<file path="config.mk">
export PLATFORM = ihp-sg13g2
export DESIGN_NAME = mem_writer
export DESIGN_NICKNAME = d
export VERILOG_FILES = /design/src/rtl/mem_writer_pkg.sv /design/src/rtl/mem_writer.sv
export SDC_FILE = /design/constraint.sdc
export NUM_CORES = 1
export LEC_CHECK = 0
export BUFFER_PORTS_ARGS = -buffer_cell sg13g2_buf_2
export CAP_MARGIN = 40
export CELL_PAD_IN_SITES_DETAIL_PLACEMENT = 2
export CELL_PAD_IN_SITES_GLOBAL_PLACEMENT = 2
export CORE_MARGIN = 20
export CORE_UTILIZATION = 38
export DETAILED_ROUTE_END_ITERATION = 16
export PLACE_DENSITY_LB_ADDON = 0.3
export SETUP_SLACK_MARGIN = 0.4
export SLEW_MARGIN = 10
export SYNTH_ARGS = -nofsm -noshare
export SYNTH_HDL_FRONTEND = slang
export SYNTH_SLANG_ARGS = --single-unit
</file>
<file path="constraint.sdc">
create_clock -name clk -period 2.75 [get_ports clk]
set_clock_uncertainty 0.15 [all_clocks]
set_input_delay 0.4125 -clock clk [delete_from_list [all_inputs] [get_ports clk]]
set_output_delay 0.4125 -clock clk [all_outputs]
set_load 0.02 [all_outputs]
</file>
<file path="src/rtl/mem_writer_pkg.sv">
// Shared constants for the CPU write-side sequencer: widths, stack page,
// request mode codes and FSM state encodings.
package mem_writer_pkg;

  localparam int          MW_REG_WIDTH  = 8;
  localparam int          MW_ADDR_WIDTH = 16;
  localparam logic [15:0] MW_STACK_BASE = 16'h0100;

  localparam logic [1:0] WR_MODE_STORE = 2'd0;
  localparam logic [1:0] WR_MODE_RMW   = 2'd1;
  localparam logic [1:0] WR_MODE_PUSH1 = 2'd2;
  localparam logic [1:0] WR_MODE_PUSH3 = 2'd3;

  typedef enum logic [2:0] {
    ST_IDLE      = 3'd0,
    ST_WR_STORE  = 3'd1,
    ST_RMW_DUMMY = 3'd2,
    ST_RMW_FINAL = 3'd3,
    ST_PUSH_HI   = 3'd4,
    ST_PUSH_LO   = 3'd5,
    ST_PUSH_P    = 3'd6
  } wr_state_e;

endpackage

</file>
<file path="src/rtl/mem_writer.sv">
// CPU bus write sequencer: plain store, RMW double write, 1-byte push and
// 3-byte interrupt push, with stack-pointer update on pushes.
//
// state        | meaning
// ST_IDLE      | waiting for start, outputs hold last bus values
// ST_WR_STORE  | single store write cycle (done)
// ST_RMW_DUMMY | RMW first write of the original operand
// ST_RMW_FINAL | RMW second write of the result (done)
// ST_PUSH_HI   | interrupt push of PC high byte at SP
// ST_PUSH_LO   | interrupt push of PC low byte at SP-1
// ST_PUSH_P    | final push byte: PUSH1 data at SP or status at SP-2 (done, sp_we)
module mem_writer
  import mem_writer_pkg::*;
#(
  parameter int                     REG_WIDTH  = MW_REG_WIDTH,
  parameter int                     ADDR_WIDTH = MW_ADDR_WIDTH,
  parameter logic [ADDR_WIDTH-1:0]  STACK_BASE = ADDR_WIDTH'(MW_STACK_BASE)
) (
  input  logic                  clk,
  input  logic                  reset_n,
  input  logic                  start,
  input  logic [1:0]            mode,
  input  logic [ADDR_WIDTH-1:0] addr_in,
  input  logic [REG_WIDTH-1:0]  data_in,
  input  logic [REG_WIDTH-1:0]  old_data,
  input  logic [ADDR_WIDTH-1:0] pc,
  input  logic [REG_WIDTH-1:0]  status,
  input  logic [REG_WIDTH-1:0]  sp_in,
  output logic                  busy,
  output logic                  done,
  output logic [ADDR_WIDTH-1:0] mem_addr,
  output logic [REG_WIDTH-1:0]  mem_data,
  output logic                  mem_we,
  output logic [REG_WIDTH-1:0]  sp_out,
  output logic                  sp_we
);

  wr_state_e             state;
  logic [REG_WIDTH-1:0]  data_q;
  logic [REG_WIDTH-1:0]  pc_lo_q;
  logic [REG_WIDTH-1:0]  status_q;
  logic [REG_WIDTH-1:0]  sp_q;

  // Stack writes never leave the stack page: SP wraps modulo 2^REG_WIDTH.
  function automatic logic [ADDR_WIDTH-1:0] stack_addr(input logic [REG_WIDTH-1:0] s);
    return STACK_BASE | ADDR_WIDTH'(s);
  endfunction

  always_ff @(posedge clk or negedge reset_n) begin
    if (!reset_n) begin
      state    <= ST_IDLE;
      busy     <= 1'b0;
      done     <= 1'b0;
      mem_we   <= 1'b0;
      sp_we    <= 1'b0;
      mem_addr <= '0;
      mem_data <= '0;
      sp_out   <= '0;
      data_q   <= '0;
      pc_lo_q  <= '0;
      status_q <= '0;
      sp_q     <= '0;
    end else begin
      mem_we <= 1'b0;
      done   <= 1'b0;
      sp_we  <= 1'b0;
      case (state)
        ST_IDLE: begin
          if (start) begin
            busy     <= 1'b1;
            mem_we   <= 1'b1;
            data_q   <= data_in;
            pc_lo_q  <= pc[REG_WIDTH-1:0];
            status_q <= status;
            sp_q     <= sp_in;
            case (mode)
              WR_MODE_STORE: begin
                state    <= ST_WR_STORE;
                mem_addr <= addr_in;
                mem_data <= data_in;
                done     <= 1'b1;
              end
              WR_MODE_RMW: begin
                state    <= ST_RMW_DUMMY;
                mem_addr <= addr_in;
                mem_data <= old_data;
              end
              WR_MODE_PUSH1: begin
                state    <= ST_PUSH_P;
                mem_addr <= stack_addr(sp_in);
                mem_data <= data_in;
                done     <= 1'b1;
                sp_we    <= 1'b1;
                sp_out   <= sp_in - REG_WIDTH'(1);
              end
              WR_MODE_PUSH3: begin
                state    <= ST_PUSH_HI;
                mem_addr <= stack_addr(sp_in);
                mem_data <= pc[2*REG_WIDTH-1:REG_WIDTH];
              end
            endcase
          end
        end
        // mem_addr already holds the effective address from the dummy write
        ST_RMW_DUMMY: begin
          state    <= ST_RMW_FINAL;
          mem_data <= data_q;
          mem_we   <= 1'b1;
          done     <= 1'b1;
        end
        ST_PUSH_HI: begin
          state    <= ST_PUSH_LO;
          mem_addr <= stack_addr(sp_q - REG_WIDTH'(1));
          mem_data <= pc_lo_q;
          mem_we   <= 1'b1;
        end
        ST_PUSH_LO: begin
          state    <= ST_PUSH_P;
          mem_addr <= stack_addr(sp_q - REG_WIDTH'(2));
          mem_data <= status_q;
          mem_we   <= 1'b1;
          done     <= 1'b1;
          sp_we    <= 1'b1;
          sp_out   <= sp_q - REG_WIDTH'(3);
        end
        ST_WR_STORE, ST_RMW_FINAL, ST_PUSH_P: begin
          state <= ST_IDLE;
          busy  <= 1'b0;
        end
        default: begin
          state <= ST_IDLE;
          busy  <= 1'b0;
        end
      endcase
    end
  end

endmodule

</file>
==> reports/qor.yml, run 1 <==
status: "complete, but fails checks"
violations: "fanout limit"
post_drt_wl_per_cell_um: 33.6
h-tree-depth: 4
die_h_um: 172
drcViolationCount: 0
num-fill-cells: 1102
antenna_cells: 0
clkLatencyLatePin_ps: 340
cp_top_family: "simple AND/OR/NAND/NOR gates"
metal3_length_um: 6730
cts_resized: 0
clock_path_buffers: 2
period_needed_ps: 1640
max_stage_delay_ps: 320
grt_pass1_vias: 3454
grt.total_usage_pct: 7.87
max_freq_ghz: 0.611
path_buf_inv: 2
startpoint_type: "register"
power_density_nw_per_um2: 554
synth_cell_types: 28
synth.cell_area_um2: 6630
path_max_fanout: 8
finalSetupViolCount: 0
holdWs_ps: 98.6
tns_ps: 0
io_pins: 105
ys_warn_count: 1
synth_ff_type: "dfrbpq_1"
finalHoldViolCount: 0
path_clk_slew_ps: 30
drive_gt1_share_pct: 25.2
first_pass_iters: 4
ir_drop_v: 0.00959
maxCapViolations: 0
slew_headroom_pct: 85.6
wl_um: 16900
layout_commonest_cell: "buf_2"
postRouteAntennaNets: 0
portBuffers: 104
hpwl_um: 13200
tightestPinTransition_ps: 361
root_buffer: "buf_4"
metal4WireLength_um: 238
critPathSlowestCell: "nor2b_1"
cp_cell_sequence: "nor2b_1 > nand2_2 > buf_1 > buf_1 > mux2_1 > mux2_1"
cts.sink_count: 71
fp.dieW_um: 172
drt-initial-drc-count: 117
drt-metal2-wl_um: 9950
cts_tree: "done"
rsz0062_at_grt: "no"
post-cts-setup-buffer-count: 0
viasPerCell: 6.13
drv_fanout: 1
coreArea_um2: 16900
slew_violations: 0
critical_path_class: "register to register"
synth-seq-cells: 71
rows: 34
start_util_pct: 39.2
vias: 3082
crit_path_end_kind: "register"
tapCellCount: 0
grt_pass1_wl_um: 25500
grt_start_max_net_pins: 17
crit_arrival_ps: 1710
syn_nets: 427
place_congestion: 0.510
area_delta_synth_final_pct: 21.6
antenna_found_initial: 0
cp_data_required_time_ps: 2820
hp-class: "primary input to register"
period_share_pct: 59.5
p_leak_nw: 585
die_area_um2: 29600
synthCells: 358
overflow: 0
finalNetCount: 565
ctsHoldBuffers: 0
final_cell_mix: "104 x buf_2, 71 x dfrbpq_1, 52 x mux2_1"
cts-buffers-inserted: 17
syn_avg_cell_area_um2: 18.5
seq_area_frac_synth_pct: 52.5
-- state kept, by name (all words and copies together) (netlist names), 3 cells and up --
register and cells:
sp_q 8, sp_out 8, data_q 8, pc_lo_q 8, state 3, mem_data 8, status_q 8, mem_addr 16
-- layer usage --
layer	share of wire, %	track usage (%)
Metal2	59	21.5
Metal4	1.4	0
Metal5	0	0
Metal3	40	11.2
-- synthesized netlist by cell type (all sizes together) (7+ instances only) --
master	instances	area [um^2]
o21ai	30	272
nor3	8	72.6
nand2	16	123
nand2b	16	145
xnor2	9	131
nor2b	7	63.5
mux2	52	943
a22oi	26	282
inv	28	152
dfrbpq	71	3480
xor2	9	131
nor2	23	178
buf	20	203
a21oi	26	236
-- stage by stage --
step                worst slack, ps  total power, W  cell area (um^2)  instances  util, %
global placement               1080         0.00368              7620        477     45.1
detailed placement              976         0.00375              7620        477     45.1
CTS                            1120         0.00452              8070        503     47.7
floorplan                      1410         0.00323              6630        358        -
finish                         1110         0.00447              8070        503     47.7
global route                    981         0.00471              8070        503     47.7
-- worst register-to-register path, stage delays in order (launching register included) --
cell and delay [ps]:
dfrbpq_1 260, nor2b_1 320, nand2_2 180, buf_1 180, buf_1 170, mux2_1 150, mux2_1 110
-- power breakdown --
part	switching [W]	total (W)	internal (W)
Clock	0.000298	0.000746	0.000448
Combinational	0.000769	0.00142	0.000652
Sequential	0.000218	0.00230	0.00208
-- final cells by class --
type | count | area [um^2] | share of cell area (%)
Clock inverter | 9 | 49.0 | 0.607
Multi-Input combinational cell | 239 | 2800 | 34.7
Sequential cell | 71 | 3480 | 43.1
Timing Repair Buffer | 139 | 1200 | 14.8
Clock buffer | 17 | 392 | 4.86
Inverter | 28 | 152 | 1.89
-- cell families after synthesis --
group,count (synthesis),synth area share (%)
mux,52,14.2
buf+inv,48,5.36
xor+xnor,18,3.94
flops,71,52.5
simple gates,81,10.8
compound gates,88,13.2
-- path summary, 6_finish.rpt --
check,from,to,slack [ps],depth (start not counted)
max,state[2]$_DFFE_PN0P_,sp_out[5]$_DFFE_PN0P_,1110,6
min,addr_in[8],mem_addr[8]$_DFFE_PN0P_,100,3
max reg2reg,state[2]$_DFFE_PN0P_,sp_out[5]$_DFFE_PN0P_,1110,6
min reg2reg,mem_addr[2]$_DFFE_PN0P_,mem_addr[2]$_DFFE_PN0P_,140,2
max in group asynchronous,reset_n,data_q[0]$_DFFE_PN0P_,1590,4
min in group asynchronous,reset_n,sp_q[6]$_DFFE_PN0P_,160,1
Power figures use the tool's default switching activity.
==> run 2, diff against run 1 <==
Settings changed: ABC_AREA from default to 1, CORE_UTILIZATION 38 to 30.
Clock period 2.75 ns to 1.36 ns, I/O delays scaled along.
==> reports/qor.yml, run 2 <==
synth_ff_type: "dfrbpq_1"  # unchanged
r2r_start: "state[1]$_DFFE_PN0P_"  # was state[2]$_DFFE_PN0P_
top_register: "mem_addr"  # unchanged
synth.cell_area_um2: 6680  # was 6630 um^2
tightestPinTransition_ps: 213  # was 361 ps
coreArea_um2: 21400  # was 16900 um^2
synth-seq-cells: 71  # unchanged
synth_area_leaders: "dfrbpq_1 52%, nand2_1 11%, mux2_1 7.1%"  # was dfrbpq_1 52%, mux2_1 14%, a22oi_1 4.3%
setup_ws_ps: 40.3  # was 1110 ps
wl_um: 25700  # was 16900 um
finalSetupViolCount: 0  # unchanged
grt.total_usage_pct: 8.36  # was 7.87%
utilization_pct: 54.4  # was 47.7%
postRouteAntennaNets: 0  # unchanged
area_delta_synth_final_pct: 74.0  # was 21.6%
drv_fanout: 1  # unchanged
p_clk_share_pct: 19.7  # was 16.7%
rows: 38  # was 34
netlist.top_cell.by_area: "dfrbpq_1"  # unchanged
power_switching_w: 0.00396  # was 0.00129 W
hp-class: "primary input to register"  # unchanged
fp.dieW_um: 189  # was 172 um
syn_nets: 508  # was 427
num-fill-cells: 1283  # was 1102
swShare_pct: 30.3  # was 28.8%
hpwl_um: 15300  # was 13200 um
hold_start: "addr_in[0]"  # was addr_in[8]
drt-metal2-wl_um: 15100  # was 9950 um
violations: "fanout limit"  # unchanged
seq_area_frac_synth_pct: 52.1  # was 52.5%
vias: 4371  # was 3082
period_needed_ps: 1320  # was 1640 ps
layout_commonest_cell: "buf_2"  # unchanged
slew_violations: 0  # unchanged
synth_comb_area_leader: "simple AND/OR/NAND/NOR gates"  # was multiplexers
rrSetupSlack_ps: 40  # was 1110 ps
synth_compound_gate_area_share_pct: 11.8  # was 13.2%
clkLatencyLatePin_ps: 300  # was 340 ps
period_share_pct: 97.0  # was 59.5%
cp-endpoint: "mem_data[0]$_DFFE_PN0P_"  # was sp_out[5]$_DFFE_PN0P_
finalHoldViolCount: 0  # unchanged
synthMuxAreaShare_pct: 7.06  # was 14.2%
r2r-end: "mem_data[0]$_DFFE_PN0P_"  # was sp_out[5]$_DFFE_PN0P_
placed_cell_area_um2: 8050  # was 7620 um^2
synth.most_common_cell: "nand2_1"  # was dfrbpq_1
dp_cells: 578  # was 477
synth_cell_types: 25  # was 28
metal4WireLength_um: 782  # was 238 um
crit_path_end_kind: "register"  # unchanged
synthXorXnorAreaFrac_pct: 0.435  # was 3.94%
root_buffer: "buf_8"  # was buf_4
p_seq_share_pct: 37.3  # was 51.5%
first_pass_iters: 4  # unchanged
antenna_found_initial: 0  # unchanged
drcViolationCount: 0  # unchanged
final_cell_mix: "104 x buf_2, 76 x nand2_1, 63 x buf_1"  # was 104 x buf_2, 71 x dfrbpq_1, 52 x mux2_1
drive_gt1_share_pct: 42.1  # was 25.2%
h-tree-depth: 4  # unchanged
path_max_fanout: 5  # was 8
drt-initial-drc-count: 220  # was 117
rsz0062_at_grt: "yes"  # was no
regArea_um2: 3540  # was 3480 um^2
final_area_um2: 11600  # was 8070 um^2
portBuffers: 104  # unchanged
io_pins: 105  # unchanged
pre_cts_ws_ps: -2.84  # was 976 ps
slew_headroom_pct: 91.5  # was 85.6%
antenna_cells: 0  # unchanged
synth_top_area_share_pct: 52.1  # was 52.5%
die_h_um: 189  # was 172 um
post_drt_wl_per_cell_um: 35.5  # was 33.6 um
power_density_nw_per_um2: 1120  # was 554 nW/um^2
max_freq_ghz: 0.758  # was 0.611 GHz
place_congestion: 0.565  # was 0.510
ys_warn_count: 1  # unchanged
cts_tree: "done"  # unchanged
ys_top_cells_by_count: "102 x nand2_1, 71 x dfrbpq_1, 48 x inv_1"  # was 71 x dfrbpq_1, 52 x mux2_1, 30 x o21ai_1
tapCellCount: 0  # unchanged
status: "complete, but fails checks"  # unchanged
final_cells: 725  # was 503
cp_data_required_time_ps: 1380  # was 2820 ps
maxCapViolations: 0  # unchanged
finalNetCount: 787  # was 565
metal3_length_um: 9790  # was 6730 um
multiInputGateArea_um2: 3120  # was 2800 um^2
syn_avg_cell_area_um2: 15.2  # was 18.5 um^2
cp-startpoint: "state[1]$_DFFE_PN0P_"  # was state[2]$_DFFE_PN0P_
top_layer_used: "Metal4"  # unchanged
r2r_cells: 8  # was 6
crit_arrival_ps: 1340  # was 1710 ps
synthCells: 439  # was 358
viasPerCell: 6.03  # was 6.13
start_util_pct: 31.2  # was 39.2%
p_leak_nw: 722  # was 585 nW
cts-buffers-inserted: 17  # unchanged
critical_path_class: "register to register"  # unchanged
die_area_um2: 35800  # was 29600 um^2
comb_power_share_pct: 43.0  # was 31.8%
clock_path_buffers: 2  # unchanged
startpoint_type: "register"  # unchanged
cts.sink_count: 71  # unchanged
holdWs_ps: 85.2  # was 98.6 ps
grt_pass1_vias: 4433  # was 3454
overflow: 0  # unchanged
largest_reg_flops: 16  # unchanged
grt_pass1_wl_um: 33400  # was 25500 um
p_int_w: 0.00909  # was 0.00318 W
ir_drop_v: 0.0222  # was 0.00959 V
path_clk_slew_ps: 30  # about the same
synthSimpleGateAreaFrac_pct: 22.8  # was 10.8%
grt_start_max_net_pins: 17  # unchanged
[run 2: cell types whose count changed after synthesis, sizes merged, moves of 9 or more]
| cell | previous run | this run |
|---|---|---|
| nand2 | 16 | 103 |
| nand3 | 0 | 32 |
| mux2 | 52 | 26 |
| inv | 28 | 49 |
| a22oi | 26 | 11 |
| nand2b | 16 | 4 |
| nor2 | 23 | 34 |
| xor2 | 9 | 0 |
[run 2: cell families after synthesis]
logic type | after synthesis
DFF | 71
muxes | 26
and+or+nand+nor | 192
xor gates and xnor gates | 2
AOI/OAI and AO/OA | 83
buffers and inverters | 65
[run 2: worst min path at each step]
stage          slack [ps]                       end  depth (start not counted)
2_1_floorplan         140            done$_DFF_PN0_                          1
3_3_place_gp          130  mem_addr[14]$_DFFE_PN0P_                          2
3_5_place_dp          130     sp_out[6]$_DFFE_PN0P_                          2
4_1_cts                 3       sp_q[4]$_DFFE_PN0P_                          2
5_1_grt                90       sp_q[7]$_DFFE_PN0P_                          2
6_report               90   mem_addr[0]$_DFFE_PN0P_                          5
[run 2: power groups by stage]
stage | logic [W] | clock network (W) | registers (W)
after global placement | 0.00304 | 0 | 0.00463
after CTS | 0.00449 | 0.00256 | 0.00473
final | 0.00561 | 0.00258 | 0.00487
after global routing | 0.00598 | 0.00269 | 0.00493
after detailed placement | 0.00313 | 0 | 0.00465
after floorplan | 0.00186 | 0 | 0.00479
[run 2: layout make-up]
cell class | count | share of cell area (%)
Timing Repair Buffer | 276 | 32.9
Sequential cell | 71 | 30.5
Multi-Input combinational cell | 303 | 26.8
Clock buffer | 17 | 6.45
Inverter | 49 | 2.87
Clock inverter | 9 | 0.422
[run 2: worst max-delay path, stage by stage (launching register included)]
cell and delay (ps):
dfrbpq_2 200, buf_1 80, nand3_1 100, buf_4 120
inv_8 30, nor2_2 70, nand2_2 40, nand4_1 210
mux2_1 180
[run 2: stage by stage]
stage	total power [W]	TNS, ps
after floorplan	0.00665	0
after global placement	0.00766	0
after detailed placement	0.00779	-5.81
after CTS	0.0118	0
after global routing	0.0136	-24.6
final	0.0131	0
[run 2: what timing repair did]
| action | 4_1_cts | 5_1_grt |
|---|---|---|
| pin swaps | 32 | 32 |
| setup endpoints to repair | 84 | 89 |
| hold buffers | 42 | 1 |
| setup buffers | 50 | 28 |
| endpoints found under the hold margin | 45 | 1 |
| resized for setup | 136 | 84 |
[run 2: routing by layer]
metal   up-vias  GRT usage [%]
Metal2     2193           22.7
Metal5        -              0
Metal4        0              0
Metal1     2077              -
Metal3      101           12.0
==> run 3, diff against run 2 <==
Settings changed: CORE_UTILIZATION 30 to 36.
Clock period 1.36 ns to 1.6 ns, I/O delays scaled along.
==> reports/qor.yml, run 3 (synthesis results as in run 2) <==
grt_pass1_vias: 4311  # was 4433
tightestPinTransition_ps: 319  # was 213 ps
layout_commonest_cell: "buf_2"  # unchanged
top_register: "mem_addr"  # unchanged
slew_headroom_pct: 87.3  # was 91.5%
io_pins: 105  # unchanged
ir_drop_v: 0.0230  # was 0.0222 V
antenna_cells: 0  # unchanged
hpwl_um: 14700  # was 15300 um
cts.sink_count: 71  # unchanged
metal4WireLength_um: 1080  # was 782 um
crit_path_end_kind: "register"  # unchanged
slew_violations: 0  # unchanged
clkLatencyLatePin_ps: 340  # was 300 ps
tapCellCount: 0  # unchanged
vias: 4241  # was 4371
p_clk_share_pct: 15.0  # was 19.7%
cp-endpoint: "mem_addr[6]$_DFFE_PN0P_"  # was mem_data[0]$_DFFE_PN0P_
period_needed_ps: 1360  # was 1320 ps
viasPerCell: 6.10  # was 6.03
post_drt_wl_per_cell_um: 35.7  # was 35.5 um
hp-class: "primary input to register"  # unchanged
cp_data_required_time_ps: 1680  # was 1380 ps
final_cell_mix: "125 x buf_2, 87 x nand2_1, 65 x dfrbpq_1"  # was 104 x buf_2, 76 x nand2_1, 63 x buf_1
status: "complete, but fails checks"  # unchanged
p_int_w: 0.00600  # was 0.00909 W
rrSetupSlack_ps: 240  # was 40 ps
critical_path_class: "register to register"  # unchanged
drt-metal2-wl_um: 14300  # was 15100 um
antenna_found_initial: 0  # unchanged
coreArea_um2: 18000  # was 21400 um^2
h-tree-depth: 4  # unchanged
drv_fanout: 1  # unchanged
wl_um: 24800  # was 25700 um
power_density_nw_per_um2: 902  # was 1120 nW/um^2
rsz0062_at_grt: "yes"  # unchanged
grt_start_max_net_pins: 17  # unchanged
place_congestion: 0.560  # was 0.565
utilization_pct: 55.2  # was 54.4%
cts_tree: "done"  # unchanged
area_delta_synth_final_pct: 48.6  # was 74.0%
finalSetupViolCount: 0  # unchanged
cts-buffers-inserted: 17  # unchanged
drive_gt1_share_pct: 32.2  # was 42.1%
largest_reg_flops: 16  # unchanged
portBuffers: 104  # unchanged
violations: "fanout limit"  # unchanged
finalNetCount: 757  # was 787
root_buffer: "buf_4"  # was buf_8
max_freq_ghz: 0.733  # was 0.758 GHz
max_stage_delay_ps: 210  # about the same
critPathSlowestCell: "dfrbpq_2"  # was nand4_1
first_pass_iters: 4  # unchanged
fp.dieW_um: 176  # was 189 um
crit_arrival_ps: 1440  # was 1340 ps
finalHoldViolCount: 0  # unchanged
p_seq_share_pct: 44.5  # was 37.3%
grt_pass1_wl_um: 31900  # was 33400 um
comb_power_share_pct: 40.6  # was 43.0%
postRouteAntennaNets: 0  # unchanged
swShare_pct: 32.9  # was 30.3%
drcViolationCount: 0  # unchanged
maxCapViolations: 0  # unchanged
path_max_fanout: 5  # unchanged
overflow: 0  # unchanged
path_clk_slew_ps: 40  # was 30 ps
path_common_cell: "nor2_2"
power_switching_w: 0.00294  # was 0.00396 W
tns_ps: 0  # unchanged
r2r-end: "mem_addr[6]$_DFFE_PN0P_"  # was mem_data[0]$_DFFE_PN0P_
p_leak_nw: 569  # was 722 nW
cp-startpoint: "sp_q[2]$_DFFE_PN0P_"  # was state[1]$_DFFE_PN0P_
startpoint_type: "register"  # unchanged
r2r_start: "sp_q[2]$_DFFE_PN0P_"  # was state[1]$_DFFE_PN0P_
die_h_um: 176  # was 189 um
clock_path_buffers: 2  # unchanged
cp_cell_sequence: "nor2_2 > nand2_2 > nor2_2 > nand2_2 > inv_1 > nor2_1 > o21ai_1 > nand2_1 > nor2_2 > nor2_1"  # was buf_1 > nand3_1 > buf_4 > inv_8 > nor2_2 > nand2_2 > nand4_1 > mux2_1
die_area_um2: 31000  # was 35800 um^2
period_share_pct: 85.3  # was 97.0%
metal3_length_um: 9410  # was 9790 um
rows: 35  # was 38
drt-initial-drc-count: 269  # was 220
grt.total_usage_pct: 9.27  # was 8.36%
r2r_cells: 10  # was 8
start_util_pct: 37.2  # was 31.2%
==> run 3: cell count changes in the layout (fill, tap and decap cells not counted), moves of 7 or more <==
| cell | before | now |
|---|---|---|
| nor2_1 | 13 | 22 |
| dfrbpq_1 | 35 | 65 |
| dfrbpq_2 | 36 | 6 |
| buf_2 | 104 | 125 |
| nor2_2 | 21 | 12 |
| nand2_2 | 27 | 16 |
| buf_16 | 25 | 0 |
| buf_8 | 55 | 32 |
| inv_4 | 7 | 0 |
| buf_1 | 63 | 56 |
| nand2_1 | 76 | 87 |
==> run 3: cell type report <==
type / instances / area, um^2
clock buffer: 17 / 392
clock inverter: 9 / 49.0
fill: 1116 / 8050
inverter: 49 / 294
multi-input combinational: 303 / 2990
sequential: 71 / 3490
timing repair buffer: 246 / 2710
==> run 3: critical path, delay by kind of cell, from the launching register on <==
| kind | cells | cell delay (ps) |
|---|---|---|
| DFF | 1 | 210 |
| buffers and inverters | 1 | 80 |
| and+or+nand+nor | 8 | 670 |
| AOI/OAI and AO/OA | 1 | 150 |
==> run 3: stage by stage <==
stage,instance area [um^2],total power (W),hold slack [ps],setup WS [ps],cells
after detailed placement,7950,0.00650,133,142,585
after global routing,9920,0.00936,43.6,191,695
after floorplan,6680,0.00541,147,416,439
after global placement,7950,0.00638,128,207,585
final,9920,0.00895,36.1,235,695
after CTS,9450,0.00820,20.9,387,676
==> run 3: what timing repair did <==
action                                  in CTS  in global routing
endpoints found under the setup margin      67                 56
hold endpoints to repair                    42                  0
pin swaps                                   10                 23
setup buffers                               23                 19
resized for setup                           53                 60
hold buffers                                42                  0
==> run 3: worst min-delay path by stage <==
stage / from / to / slack, ps / depth (start not counted)
final: start / state[0]$_DFFE_PN0P_ / 40 / 3
after detailed placement: mem_addr[14]$_DFFE_PN0P_ / mem_addr[14]$_DFFE_PN0P_ / 130 / 2
after floorplan: data_q[4]$_DFFE_PN0P_ / data_q[4]$_DFFE_PN0P_ / 150 / 1
after global routing: start / state[0]$_DFFE_PN0P_ / 40 / 3
after global placement: mem_addr[14]$_DFFE_PN0P_ / mem_addr[14]$_DFFE_PN0P_ / 130 / 2
after CTS: start / state[0]$_DFFE_PN0P_ / 20 / 3
==> run 3: routing by layer <==
| metal | global-route usage (%) | part of all wire (%) | up-vias |
|---|---|---|---|
| Metal5 | 0 | 0 | - |
| Metal4 | 0.308 | 4.4 | 0 |
| Metal3 | 13.0 | 38 | 121 |
| Metal2 | 25.3 | 58 | 2100 |
| Metal1 | - | - | 2020 |
==> run 3: power by group through the flow <==
stage                     Clock (W)  Sequential (W)  Combinational (W)
after floorplan                   0         0.00405            0.00136
after global placement            0         0.00389            0.00249
after detailed placement          0         0.00391            0.00259
after CTS                   0.00131         0.00392            0.00297
after global routing        0.00141         0.00404            0.00390
final                       0.00134         0.00398            0.00363
